## config.mk

```make
export PLATFORM = asap7
export DESIGN_NAME = fx_div_iter
export DESIGN_NICKNAME = d
export VERILOG_FILES = /design/src/rtl/fpga_cfg_pkg.sv /design/src/rtl/fx_div_step.sv /design/src/rtl/fx_div_iter.sv
export SDC_FILE = /design/constraint.sdc
export NUM_CORES = 1
export LEC_CHECK = 0
export BUFFER_PORTS_ARGS = -buffer_cell BUFx3_ASAP7_75t_R
export CAP_MARGIN = 0
export CORE_MARGIN = 0.75
export CORE_UTILIZATION = 65
export CORNER = BC
export CTS_CLUSTER_DIAMETER = 15
export DETAILED_ROUTE_END_ITERATION = 8
export PLACE_DENSITY_LB_ADDON = 0.2
export SKIP_CTS_REPAIR_TIMING = 1
export SLEW_MARGIN = 20
export SYNTH_ARGS = -nofsm -noshare
export SYNTH_HDL_FRONTEND = slang
export SYNTH_SLANG_ARGS = --single-unit
```

## constraint.sdc

```tcl
# times in ps, capacitances in fF
create_clock -name clk -period 900 [get_ports clk]
set_input_delay 45 -clock clk [delete_from_list [all_inputs] [get_ports clk]]
set_output_delay 45 -clock clk [all_outputs]
set_load 5 [all_outputs]
```

## src/rtl/fpga_cfg_pkg.sv

```systemverilog
// fpga_cfg_pkg: shared fixed-point configuration for the math datapath blocks.
package fpga_cfg_pkg;

   localparam int FP_WIDTH     = 32;
   localparam int FP_QFRAC     = 16;
   localparam int FP_DIV_ROUND = 1;
   localparam int FP_DIV_SAT   = 1;

   // Largest positive two's-complement value of the given width, zero-extended to 64 bits
   function automatic logic [63:0] fx_max(input int width);
      return (64'd1 << (width - 1)) - 64'd1;
   endfunction

   // Bit pattern of the most negative two's-complement value of the given width
   function automatic logic [63:0] fx_min(input int width);
      return 64'd1 << (width - 1);
   endfunction

endpackage

```

## src/rtl/fx_div_step.sv

```systemverilog
// fx_div_step: one radix-2 restoring division step (combinational).
module fx_div_step #(
   parameter int WIDTH = 33
) (
   input  logic [WIDTH-1:0] rem,
   input  logic [WIDTH-1:0] divisor,
   input  logic             next_bit,
   output logic [WIDTH-1:0] rem_next,
   output logic             q_bit
);
   logic [WIDTH-1:0] shifted;

   // Shift in the next dividend bit; a set bit shifted out means the value exceeds any divisor
   always_comb begin
      shifted  = {rem[WIDTH-2:0], next_bit};
      q_bit    = rem[WIDTH-1] || (shifted >= divisor);
      rem_next = q_bit ? (shifted - divisor) : shifted;
   end

endmodule

```

## src/rtl/fx_div_iter.sv

```systemverilog
// fx_div_iter: signed Q(WIDTH-QFRAC).QFRAC divider, radix-2 restoring, one quotient bit per clock.
module fx_div_iter
   import fpga_cfg_pkg::*;
#(
   parameter int WIDTH = FP_WIDTH,
   parameter int QFRAC = FP_QFRAC,
   parameter int ROUND = FP_DIV_ROUND,
   parameter int SAT   = FP_DIV_SAT
) (
   input  logic                    clk,
   input  logic                    rst,
   input  logic                    valid_in,
   output logic                    ready_out,
   input  logic signed [WIDTH-1:0] numerator,
   input  logic signed [WIDTH-1:0] denominator,
   output logic                    valid_out,
   input  logic                    ready_in,
   output logic signed [WIDTH-1:0] result,
   output logic                    div_by_zero,
   output logic                    overflow
);
   // Quotient bits: integer + fraction, plus one guard bit when rounding
   localparam int N  = WIDTH + QFRAC + ROUND;
   localparam int MW = WIDTH + 1;
   localparam int CW = $clog2(N);
   localparam logic [63:0]      MAX64   = fx_max(WIDTH);
   localparam logic [63:0]      MIN64   = fx_min(WIDTH);
   localparam logic [WIDTH-1:0] MAX_POS = MAX64[WIDTH-1:0];
   localparam logic [WIDTH-1:0] MIN_NEG = MIN64[WIDTH-1:0];
   localparam logic [N-1:0]     LIM_POS = N'(MAX64);
   localparam logic [N-1:0]     LIM_NEG = N'(MIN64);

   if (QFRAC <= 0 || QFRAC >= WIDTH) begin : g_bad_qfrac
      $error("fx_div_iter: QFRAC must satisfy 0 < QFRAC < WIDTH");
   end
   if (ROUND != 0 && ROUND != 1) begin : g_bad_round
      $error("fx_div_iter: ROUND must be 0 or 1");
   end
   if (SAT != 0 && SAT != 1) begin : g_bad_sat
      $error("fx_div_iter: SAT must be 0 or 1");
   end
   if (WIDTH > 64) begin : g_bad_width
      $error("fx_div_iter: WIDTH above 64 is not supported");
   end

   typedef enum logic [1:0] {IDLE, CALC, DONE} state_t;

   state_t                  state;
   logic [CW-1:0]           cnt;
   logic                    step_done;
   logic                    sign_p0;
   logic                    num_neg_p0;
   logic                    num_zero_p0;
   logic                    dz_p0;
   logic [MW-1:0]           den_p0;
   logic [MW-1:0]           rem_p0;
   logic [N-1:0]            dvd_p0;
   logic [N-1:0]            quo_p0;

   logic                    accept;
   logic signed [MW-1:0]    num_ext;
   logic signed [MW-1:0]    den_ext;
   logic [MW-1:0]           num_abs;
   logic [MW-1:0]           den_abs;
   logic [N-1:0]            dvd_init;
   logic [MW-1:0]           rem_nxt;
   logic                    q_bit;
   logic [N-1:0]            mag;
   logic                    ovf_c;
   logic [WIDTH-1:0]        res_wrap;
   logic [WIDTH-1:0]        fin_res;
   logic                    fin_ovf;

   assign ready_out = !rst && (state == IDLE || (state == DONE && ready_in));
   assign accept    = valid_in && ready_out;

   // Operand magnitudes one bit wider so the most negative input has a representable magnitude
   always_comb begin
      num_ext  = {numerator[WIDTH-1], numerator};
      den_ext  = {denominator[WIDTH-1], denominator};
      num_abs  = numerator[WIDTH-1] ? -num_ext : num_ext;
      den_abs  = denominator[WIDTH-1] ? -den_ext : den_ext;
      dvd_init = N'({num_abs, {(QFRAC + ROUND){1'b0}}});
   end

   fx_div_step #(.WIDTH(MW)) u_step (
      .rem      (rem_p0),
      .divisor  (den_p0),
      .next_bit (dvd_p0[N-1]),
      .rem_next (rem_nxt),
      .q_bit    (q_bit)
   );

   // Finalise: round the guard bit away from zero, detect range overflow, then saturate or wrap
   always_comb begin
      if (ROUND != 0) mag = (quo_p0 >> 1) + N'(quo_p0[0]);
      else            mag = quo_p0;
      ovf_c    = sign_p0 ? (mag > LIM_NEG) : (mag > LIM_POS);
      res_wrap = WIDTH'(sign_p0 ? (~mag + N'(1)) : mag);
      if (dz_p0)
         fin_res = num_zero_p0 ? '0 : (num_neg_p0 ? MIN_NEG : MAX_POS);
      else if (ovf_c && SAT != 0)
         fin_res = sign_p0 ? MIN_NEG : MAX_POS;
      else
         fin_res = res_wrap;
      fin_ovf = ovf_c && !dz_p0;
   end

   // --- stage p0: control FSM, operand flags and registered outputs ---
   always_ff @(posedge clk or posedge rst) begin
      if (rst) begin
         state       <= IDLE;
         cnt         <= '0;
         step_done   <= 1'b0;
         sign_p0     <= 1'b0;
         num_neg_p0  <= 1'b0;
         num_zero_p0 <= 1'b0;
         dz_p0       <= 1'b0;
         valid_out   <= 1'b0;
         result      <= '0;
         div_by_zero <= 1'b0;
         overflow    <= 1'b0;
      end else begin
         if (accept) begin
            sign_p0     <= numerator[WIDTH-1] ^ denominator[WIDTH-1];
            num_neg_p0  <= numerator[WIDTH-1];
            num_zero_p0 <= (numerator == '0);
            dz_p0       <= (denominator == '0);
            cnt         <= CW'(N - 1);
            step_done   <= 1'b0;
         end
         case (state)
            IDLE: begin
               if (accept) state <= CALC;
            end
            CALC: begin
               if (step_done) begin
                  result      <= fin_res;
                  div_by_zero <= dz_p0;
                  overflow    <= fin_ovf;
                  valid_out   <= 1'b1;
                  state       <= DONE;
               end else if (cnt == '0) begin
                  step_done <= 1'b1;
               end else begin
                  cnt <= cnt - 1'b1;
               end
            end
            DONE: begin
               if (ready_in) begin
                  valid_out <= 1'b0;
                  state     <= accept ? CALC : IDLE;
               end
            end
            default: state <= IDLE;
         endcase
      end
   end

   // --- stage p0: iteration datapath (no reset; always reloaded on accept) ---
   always_ff @(posedge clk) begin
      if (accept) begin
         den_p0 <= den_abs;
         dvd_p0 <= dvd_init;
         rem_p0 <= '0;
         quo_p0 <= '0;
      end else if (state == CALC && !step_done) begin
         rem_p0 <= rem_nxt;
         dvd_p0 <= dvd_p0 << 1;
         quo_p0 <= {quo_p0[N-2:0], q_bit};
      end
   end

endmodule

```

==> results of run 1 <==
[metrics by stage]
step / instance area [um^2] / worst slack [ps]
after floorplan: 196 / 495
after global placement: 202 / 439
after detailed placement: 202 / 434
after CTS: 209 / 430
after global routing: 211 / 414
final: 211 / 425
[report_power, final]
group,total (W),internal [W],switching [W],leakage [nW]
clock network,0.000278,0.000129,0.000148,5.01
registers,0.000807,0.000616,0.000191,28.4
logic,0.00192,0.00106,0.000861,98.3
total,0.00301,0.00181,0.00120,132
[final cells by class]
cell class	instances	area (um^2)	share of cell area, %
multi-input combinational	1058	120	57.0
tap	126	3.67	1.74
clock buffer	18	3.60	1.71
timing repair buffer	118	10.9	5.19
clock inverter	14	3.76	1.78
tie	48	2.10	0.996
inverter	127	5.55	2.64
sequential	195	61.1	29.0
[state kept, by name, indices dropped and copies added, names as in the netlist]
name and flops:
div_by_zero 1, dz_p0 1, state 2, valid_out 1, cnt 6, quo_p0 49, result 32, sign_p0 1
dvd_p0 32, step_done 1, den_p0 33, rem_p0 33, num_zero_p0 1, num_neg_p0 1, overflow 1
[metal layers]
layer,track usage [%],vias up,wire (um)
M2,29.2,7381,1360
M7,0,-,0
M5,1.73,0,48
M4,1.98,61,293
M1,-,5270,-
M6,0,0,0
M3,24.4,664,1680
[path summary, 6_finish.rpt]
path | start | endpoint | slack (ps) | cells past startpoint
hold / removal | denominator[30] | den_p0[31] | 4 | 3
max in group asynchronous | rst | result[2] | 856 | 3
setup / recovery | quo_p0[1] | result[2] | 425 | 11
min in group asynchronous | rst | dz_p0 | 8 | 3
hold reg to reg | dvd_p0[18] | dvd_p0[18] | 37 | 1
setup reg to reg | quo_p0[1] | result[2] | 425 | 11
[worst max-delay path, stage by stage, from the launching register on]
cell	delay (ps)
DFFHQNx1	58
OR5x1	57
OR4x1	58
OR5x1	61
OR2x6	31
OR3x1	29
OR3x1	24
AOI221x1	13
AND5x2	28
OA21x2	20
OA21x2	44
AO221x1	30
[layout by cell type (no fill, tap or decap), types with 5 or more instances in the layout]
master         n
DFFHQNx1     147
AO21x1       134
INVx1        127
XNOR2x2      118
BUFx3        107
OR3x1        100
NAND2x1       89
OA21x2        83
OAI21x1       69
XOR2x2        67
AND2x2        54
DFFASRHQNx1   48
TIEHIx1       48
AND3x1        39
AO221x1       37
NOR2x1        32
OAI22x1       31
OR4x1         29
OR2x2         27
AO22x1        26
OA211x2       21
MAJx2         21
BUFx10        17
OR5x1         13
AOI21x1       13
AND4x1        12
AO32x1        10
BUFx2          7
NAND3x1        6
NOR3x1         5
[cell families after synthesis]
kind of cell,share of synthesized area (%)
flip-flops,31.4
AO/OA/AOI/OAI,25.2
other,0.0225
AND/OR/NAND/NOR,19.8
XOR/XNOR,15.3
adder cells (fa/ha/maj),1.52
buffers and inverters,6.84
==> summary.txt, run 1 <==
Run status
  • Run status: finished clean

STA
  • Slew HR: 30.6%
  • Hold WS: 3.62 ps
  • Setup Viol. Count Final: 0
  • Layout Skew: 5.68 ps
  • RSZ-0062 raised after global routing: false
  • Slew @ Worst Pin: 222 ps
  • Fmax: around 2100 MHz
  • Final Hold Fails: 0
  • Slew Limit Fails: 0
  • Fin crit period: 475 ps
  • Fin crit share: a little over half
  • Total negative slack: 0 ps

Detailed routing
  • Detailed router's first-iteration violation count: 413
  • Routed Antenna Nets: 0
  • WL/cell: 1.99 um
  • Routed WL: 3390 um
  • DRC errors left: 0
  • Vias per inst: 7.85
  • Drt pass-1 iters: 4
  • Vias: around 13000

Worst hold path
  • Min-Delay Path Class: in -> reg

Setup path
  • Worst Setup Start Kind: register
  • Arrival time at the worst endpoint: 524 ps
  • CP endpoint kind: register
  • CP required: 949 ps
  • Worst setup path class: reg -> reg
  • Critical path peak fanout: 31

GRT
  • Tot GR Track Use: 11.8%
  • First-pass GRT wire length: 5580 um
  • Largest net degree at the start of global routing: 94
  • Remaining global-route overflow: 0
  • Number of global-route vias before repair: 12188

Floorplan
  • IO Count: approximately 100
  • Die Wd: 18.8 um
  • Row count: 63
  • Initial Util: 66.1%
  • Core Area: around 290 um^2
  • Die H: about 19 um
  • Die Area: 353 um^2

Place
  • RD Place Congestion: between 0.5 and 0.6
  • Placed cells: 1661
  • Port Buffers: 103
  • DP HPWL: approximately 2400 um

Synthesis
  • YS warnings: 1
  • Distinct cell type count after synthesis: 45
  • Most common library cells after synthesis: DFFHQNx1, AO21x1, INVx1, XNOR2x2, OR3x1
  • Top cell type's share of synthesized area: 22.1%
  • Post-synthesis register bit count: 195
  • Post-Syn Instances: 1482
  • Most frequent cell after synthesis: DFFHQNx1
  • Mapped Area: 194 um^2
  • Synth async-reset ratio: about a quarter
  • Sequential-to-total area share from yosys stat: 31.4%
  • Syn Area/Cell: 0.131 um^2
  • Post-synth top area cell: DFFHQNx1
  • Synth area leaders: DFFHQNx1, XNOR2x2, DFFASRHQNx1, AO21x1, XOR2x2
  • Main flop type after synthesis: DFFHQNx1

Cells and area
  • Post-layout util: between 70 and 80%
  • Fillers: 1559
  • Final non-filler cell total: 1704
  • # diodes: 0
  • Synth-to-Final Area Change: 8.45%
  • Share of cells above drive strength 1: 35.2%
  • Final net count: 1634

Power
  • Pwr Density: 14300 nW/um^2
  • Total Power: 0.00301 W
  • Pleak: about 130 nW
  • Peak supply drop: 0.00578 V

Clocking
  • CTS tree: done
  • Clock Latency Late Sink: between 60 and 70 ps
  • Clock Tree Root: BUFx4
  • Num CTS Buffers: 17
  • CTS HTree Levels: 4
  • Clk sink count: 195
  • CTS clk-pin slew, worst paths: 15 ps
  • CTS Buffer Depth: 2

Job
  • Max-Cap Viols: 0
(Power assumes the default switching activity.)
==> inputs of run 2 (changes only) <==
--- a/config.mk
+++ b/config.mk
@@ -5,10 +5,11 @@
 export SDC_FILE = /design/constraint.sdc
 export NUM_CORES = 1
 export LEC_CHECK = 0
+export ABC_AREA = 1
 export BUFFER_PORTS_ARGS = -buffer_cell BUFx3_ASAP7_75t_R
 export CAP_MARGIN = 0
 export CORE_MARGIN = 0.75
-export CORE_UTILIZATION = 65
+export CORE_UTILIZATION = 62
 export CORNER = BC
 export CTS_CLUSTER_DIAMETER = 15
 export DETAILED_ROUTE_END_ITERATION = 8
==> constraint.sdc (replaced) <==
# times in ps, capacitances in fF
create_clock -name clk -period 440 [get_ports clk]
set_input_delay 22 -clock clk [delete_from_list [all_inputs] [get_ports clk]]
set_output_delay 22 -clock clk [all_outputs]
set_load 5 [all_outputs]
==> run 2 against run 1 <==
  * Non-clock buffer count rose by 134
  * Critical path depth rose by 4
  * Register-to-register slack got worse by 370 ps
  * Via count rose by 26%
  * Combinational power rose by 120%
==> summary.txt, run 2 <==
Worst hold path
  • Min-Delay Path Class: in -> reg

Setup path
  • CP endpoint kind: register
  • Critical Path, Cell by Cell: NOR2x2, NAND2x2, NOR2x1, NAND3x1, NOR3x1, NOR2x1, NOR2x1, NAND2x1, NOR2x1, NAND2x1, NOR2x1, AOI21x1, BUFx3, AOI21x1, OAI21x1
  • Top Family by Delay on Critical Path: simple AND/OR/NAND/NOR gates
  • CP max stage cell: DFFHQNx1
  • Critical path peak fanout: 14
  • Arrival time at the worst endpoint: around 440 ps
  • Crit path largest cell delay: 54 ps
  • Most frequent CP cell: NOR2x1
  • Worst Path Buf+Inv: 1
  • CP required: 490 ps
  • Worst setup path class: reg -> reg
  • Worst Setup Start Kind: register

Cells and area
  • Commonest cells after routing, fill and taps aside: INVx1, NOR2x1, NAND2x1, AO21x1, DFFHQNx1
  • Number of flip-flops in the largest register: 49
  • Post-layout util: between 60% and 70%
  • Synth-to-Final Area Change: 12.3%
  • Final non-filler cell total: 2382
  • Final net count: 2296
  • Top Registers: quo_p0 x49, den_p0 x33, rem_p0 x33
  • Share of cells above drive strength 1: 26.1%
  • # diodes: 0
  • Commonest non-fill, non-tap cell in the layout: INVx1
  • Largest register by flop count: quo_p0

Synthesis
  • Post-synth top area cell: DFFHQNx1
  • Mapped Area: 229 um^2
  • Synth async-reset ratio: 24.6%
  • Most frequent cell after synthesis: INVx1
  • Main flop type after synthesis: DFFHQNx1
  • Sequential-to-total area share from yosys stat: 26.6%
  • Post-synthesis register bit count: 195
  • Syn Area/Cell: 0.115 um^2
  • Most common library cells after synthesis: INVx1, NOR2x1, NAND2x1, AO21x1, DFFHQNx1
  • Synth area leaders: DFFHQNx1, NOR2x1, XOR2x2, NAND2x1, DFFASRHQNx1
  • Top cell type's share of synthesized area: approximately a fifth
  • Distinct cell type count after synthesis: 38
  • YS warnings: 1
  • Post-Syn Instances: 1989

Floorplan
  • Row count: 71
  • Die H: 20.7 um
  • Die Area: 430 um^2
  • IO Count: 104
  • Die Wd: 20.7 um
  • Core Area: 369 um^2
  • Initial Util: just over 60%

STA
  • Fmax: ~2600 MHz
  • Layout Skew: 6.58 ps
  • Fin crit share: about nine tenths
  • Fin crit period: 388 ps
  • Total negative slack: 0 ps
  • Slew Limit Fails: 0
  • Slew @ Worst Pin: 269 ps
  • Setup Viol. Count Final: 0
  • Final Hold Fails: 0
  • Slew HR: about 16%
  • Setup ws final: 52.1 ps
  • RSZ-0062 raised after global routing: false

Clocking
  • CTS HTree Levels: 4
  • CTS Buffer Depth: 2
  • Clock Tree Root: BUFx4
  • Num CTS Buffers: 17
  • CTS clk-pin slew, worst paths: between 15 and 20 ps
  • Clock Latency Late Sink: approximately 70 ps
  • CTS tree: done
  • Clk sink count: 195

Detailed routing
  • Vias per inst: 7.08
  • Vias: 16858
  • M4 WL: 325 um
  • Routed Antenna Nets: 0
  • Routed WL: 4600 um
  • DRC errors left: 0
  • Detailed router's first-iteration violation count: 345
  • WL/cell: 1.93 um
  • Drt pass-1 iters: 6
  • Max layer used: M5
  • M2 wire length: roughly 1600 um
  • M3 routed WL: about 2600 um

Place
  • Port Buffers: slightly above 100
  • Pre-CTS setup slack: 67.8 ps
  • Placed cells: between 2000 and 2500
  • DP HPWL: roughly 3400 um
  • RD Place Congestion: roughly 0.63

Power
  • Pleak: 155 nW
  • Peak supply drop: 0.00680 V
  • Total Power: 0.00639 W
  • Pwr Density: 24800 nW/um^2

GRT
  • Number of global-route vias before repair: 15203
  • Tot GR Track Use: 12.5%
  • Remaining global-route overflow: 0
  • Largest net degree at the start of global routing: approximately 90
  • First-pass GRT wire length: between 7000 and 8000 um

Job
  • Max-Cap Viols: 0

Run status
  • Run status: finished clean
==> run 2: changes by cell type after synthesis, sizes merged, moves of 64 or more <==
cell / change
AOI21: +84
OAI21: +64
NOR2: +264
NAND2: +141
INV: +193
OR3: -101
XNOR2: -86
==> run 2: final timing paths <==
kind,end,slack (ps),depth (start not counted),start
max,result[5],52,15,quo_p0[0]
min,den_p0[18],4,5,denominator[18]
max reg2reg,result[5],52,15,quo_p0[0]
min reg2reg,dvd_p0[36],35,1,dvd_p0[36]
max in group asynchronous,cnt[5],396,4,rst
min in group asynchronous,result[4],5,4,rst
==> run 2: per-layer routing <==
metal | vias up | global-route usage, %
M1 | 6824 | -
M2 | 9153 | 27.2
M3 | 797 | 28.9
M7 | - | 0
M6 | 0 | 0
M5 | 0 | 1.92
M4 | 84 | 2.08
==> run 2: cell families after synthesis <==
logic type,synth area share [%]
adders and majority gates,0.375
and+or+nand+nor,27.8
xor gates and xnor gates,11.2
other,0.0191
buffers and inverters,8.78
DFF,26.6
AOI/OAI and AO/OA,25.2
==> run 2: report_power, final <==
| group | internal (W) | switching [W] | leakage, nW |
|---|---|---|---|
| logic | 0.00197 | 0.00234 | 121 |
| clock network | 0.000270 | 0.000319 | 5.22 |
| registers | 0.00119 | 0.000293 | 28.5 |
==> run 2: cell type report <==
cell class	instances	area (um^2)
clock buffers	18	3.60
multi-input cells	1393	148
tie cells	48	2.10
well taps	142	4.14
flip-flops and latches	195	61.1
clock inverters	14	4.17
repair buffers	252	20.3
inverters	320	14.0
fillers	1896	111
==> run 2: per-stage QoR <==
step	hold slack, ps	cell area (um^2)
after floorplan	25.6	231
after global placement	34.9	240
after detailed placement	35.1	240
after CTS	-35.4	248
after global routing	0.549	258
final	3.55	258
==> run 2: tightest hold or removal path: stages <==
cell     delay [ps]
BUFx2            10
BUFx3            14
OAI21x1           6
AO21x1           16
OA21x2           13
==> inputs of run 3 (changes only) <==
--- a/config.mk
+++ b/config.mk
@@ -8,11 +8,14 @@
 export ABC_AREA = 1
 export BUFFER_PORTS_ARGS = -buffer_cell BUFx3_ASAP7_75t_R
 export CAP_MARGIN = 0
+export CELL_PAD_IN_SITES_DETAIL_PLACEMENT = 1
+export CELL_PAD_IN_SITES_GLOBAL_PLACEMENT = 2
 export CORE_MARGIN = 0.75
-export CORE_UTILIZATION = 62
+export CORE_UTILIZATION = 40
 export CORNER = BC
 export CTS_CLUSTER_DIAMETER = 15
 export DETAILED_ROUTE_END_ITERATION = 8
+export GPL_ROUTABILITY_DRIVEN = 0
 export PLACE_DENSITY_LB_ADDON = 0.2
 export SKIP_CTS_REPAIR_TIMING = 1
 export SLEW_MARGIN = 20
==> run 3 against run 2 <==
  * Largest cell class unchanged
  * Via count is 2.2% lower
  * Combinational power is 0.9% higher
  * Setup slack better by 11 ps
  * Critical endpoint is now result[30]
  * Critical path type unchanged
  * Non-clock buffer count is 22 lower
  * Design area is 0.15% lower
  * Register-to-register slack better by 11 ps
  * Global-route usage is 2.6 points lower
  * Die area is 51% higher
  * Fmax is 3.0% higher
  * Highest routed layer unchanged
  * Power is 3.6% higher
==> summary.txt, run 3 (synthesized netlist as in run 2, its figures left out) <==
Setup path
  • Worst Setup Start Kind: register
  • Worst r2r src: quo_p0[1]
  • Arrival time at the worst endpoint: around 430 ps
  • Critical path peak fanout: 31
  • CP required: 492 ps
  • Worst setup path class: reg -> reg
  • CP endpoint kind: register
  • Reg2reg end: result[30]
  • FF-to-FF path depth: 12
  • R2R Setup Slk: 63 ps

Clocking
  • Clock Tree Root: BUFx8
  • CTS HTree Levels: 4
  • CTS clk-pin slew, worst paths: approximately 13 ps
  • CTS Buffer Depth: 2
  • Num CTS Buffers: 17
  • CTS tree: done
  • Clk sink count: a little under 200
  • Clock Latency Late Sink: 73 ps

Cells and area
  • Register area: 61.1 um^2
  • Number of flip-flops in the largest register: slightly below 50
  • Top Registers: quo_p0 x49, den_p0 x33, rem_p0 x33
  • Commonest cells after routing, fill and taps aside: INVx1, NOR2x1, NAND2x1, AO21x1, DFFHQNx1
  • Final net count: 2274
  • Multi-input logic area: between 100 and 150 um^2
  • Largest register by flop count: quo_p0
  • Fillers: 3875
  • Commonest non-fill, non-tap cell in the layout: INVx1
  • Synth-to-Final Area Change: 12.1%
  • Share of cells above drive strength 1: 25.4%
  • Final instance area: roughly 260 um^2
  • # diodes: 0

Power
  • Logic pwr share: 65.7%
  • Pwr Density: 25700 nW/um^2
  • Seq pwr share: a little under a quarter
  • Peak supply drop: 0.00715 V
  • Pleak: around 160 nW
  • Clk pwr share: 11.7%
  • Switching share of power: 44.9%
  • Switching power: 0.00297 W
  • Total Power: 0.00662 W
  • Pint: 0.00365 W

Floorplan
  • Row count: 88
  • Core Area: 568 um^2
  • IO Count: roughly 100
  • Die H: 25.4 um
  • Die Area: 648 um^2
  • Initial Util: 40.4%
  • Die Wd: ~25 um

STA
  • Fmax: 2650 MHz
  • Slew @ Worst Pin: 179 ps
  • Final Hold Fails: 0
  • Hold WS: ~2.1 ps
  • Fin crit period: between 300 and 400 ps
  • Slew Limit Fails: 0
  • Fin crit share: 85.6%
  • Total negative slack: 0 ps
  • Slew HR: between 40% and 50%
  • RSZ-0062 raised after global routing: false
  • Setup Viol. Count Final: 0
  • Layout Skew: just under 20 ps

Detailed routing
  • Vias per inst: 6.89
  • M4 WL: around 200 um
  • WL/cell: roughly 2.2 um
  • DRC errors left: 0
  • Routed Antenna Nets: 0
  • Vias: approximately 16000
  • M2 wire length: between 2000 and 2500 um
  • Drt pass-1 iters: 3
  • Routed WL: 5330 um
  • Detailed router's first-iteration violation count: 174
  • M3 routed WL: 2930 um

GRT
  • M3 track demand over resource: 22.3%
  • First-pass GRT wire length: 8130 um
  • Largest net degree at the start of global routing: between 90 and 100
  • Remaining global-route overflow: 0
  • M2 usage: 21.2%
  • Grt M4 use: 2.22%
  • Tot GR Track Use: about a tenth
  • Number of global-route vias before repair: about 16000
  • GRT busiest layer: M3

Worst hold path
  • Min-Delay Path Class: in -> reg
  • Hold path start: denominator[6]
  • Worst Hold End: den_p0[6]
  • Hold path depth: 5

Place
  • Post-place instance area: ~240 um^2
  • DP HPWL: 4150 um
  • Port Buffers: a little over 100

Run status
  • Run status: finished clean

Job
  • Max-Cap Viols: 0
-- run 3: worst max-delay path by stage --
stage                    from          to
global placement    quo_p0[0]  result[25]
floorplan                 rst   rem_p0[3]
detailed placement  quo_p0[0]  result[25]
CTS                 quo_p0[0]  result[25]
finish              quo_p0[1]  result[30]
global route        quo_p0[1]  result[22]
-- run 3: area by class of cell --
type / count / share of cell area, %
well taps: 176 / 2.00
flip-flops and latches: 195 / 23.7
clock inverters: 7 / 0.306
multi-input cells: 1393 / 57.6
clock buffers: 25 / 2.79
inverters: 320 / 5.45
tie cells: 48 / 0.816
repair buffers: 230 / 7.27
-- run 3: per-layer routing --
layer	part of all wire (%)	up-vias
M6	0	0
M3	55	405
M1	-	6780
M7	0	-
M4	3.7	86
M2	40	9223
M5	1.8	0
-- run 3: power groups by stage --
stage	Clock (W)	Sequential [W]	Combinational, W
finish	0.000772	0.00150	0.00435
global route	0.000805	0.00153	0.00455
CTS	0.000780	0.00151	0.00435
detailed placement	0	0.00152	0.00433
global placement	0	0.00152	0.00431
floorplan	0	0.00147	0.00388
-- run 3: critical path: stages (launching register included) --
cell and delay, ps:
DFFHQNx1 53, NOR2x2 21, NAND2x2 23, NOR2x2 21
NAND2x1 26, XOR2x2 32, OR4x2 38, NOR2x1 23
AOI21x1 18, NOR3x1 12, OAI21x1 8, BUFx3 39
OAI21x1 21
-- run 3: per-stage QoR --
step                setup WS [ps]  instances  util, %
CTS                          70.1       2281     43.8
finish                       63.3       2394     45.3
detailed placement           73.1       2249     42.4
global placement             81.7       2249     42.4
floorplan                    90.1       2036        -
global route                 49.8       2394     45.3
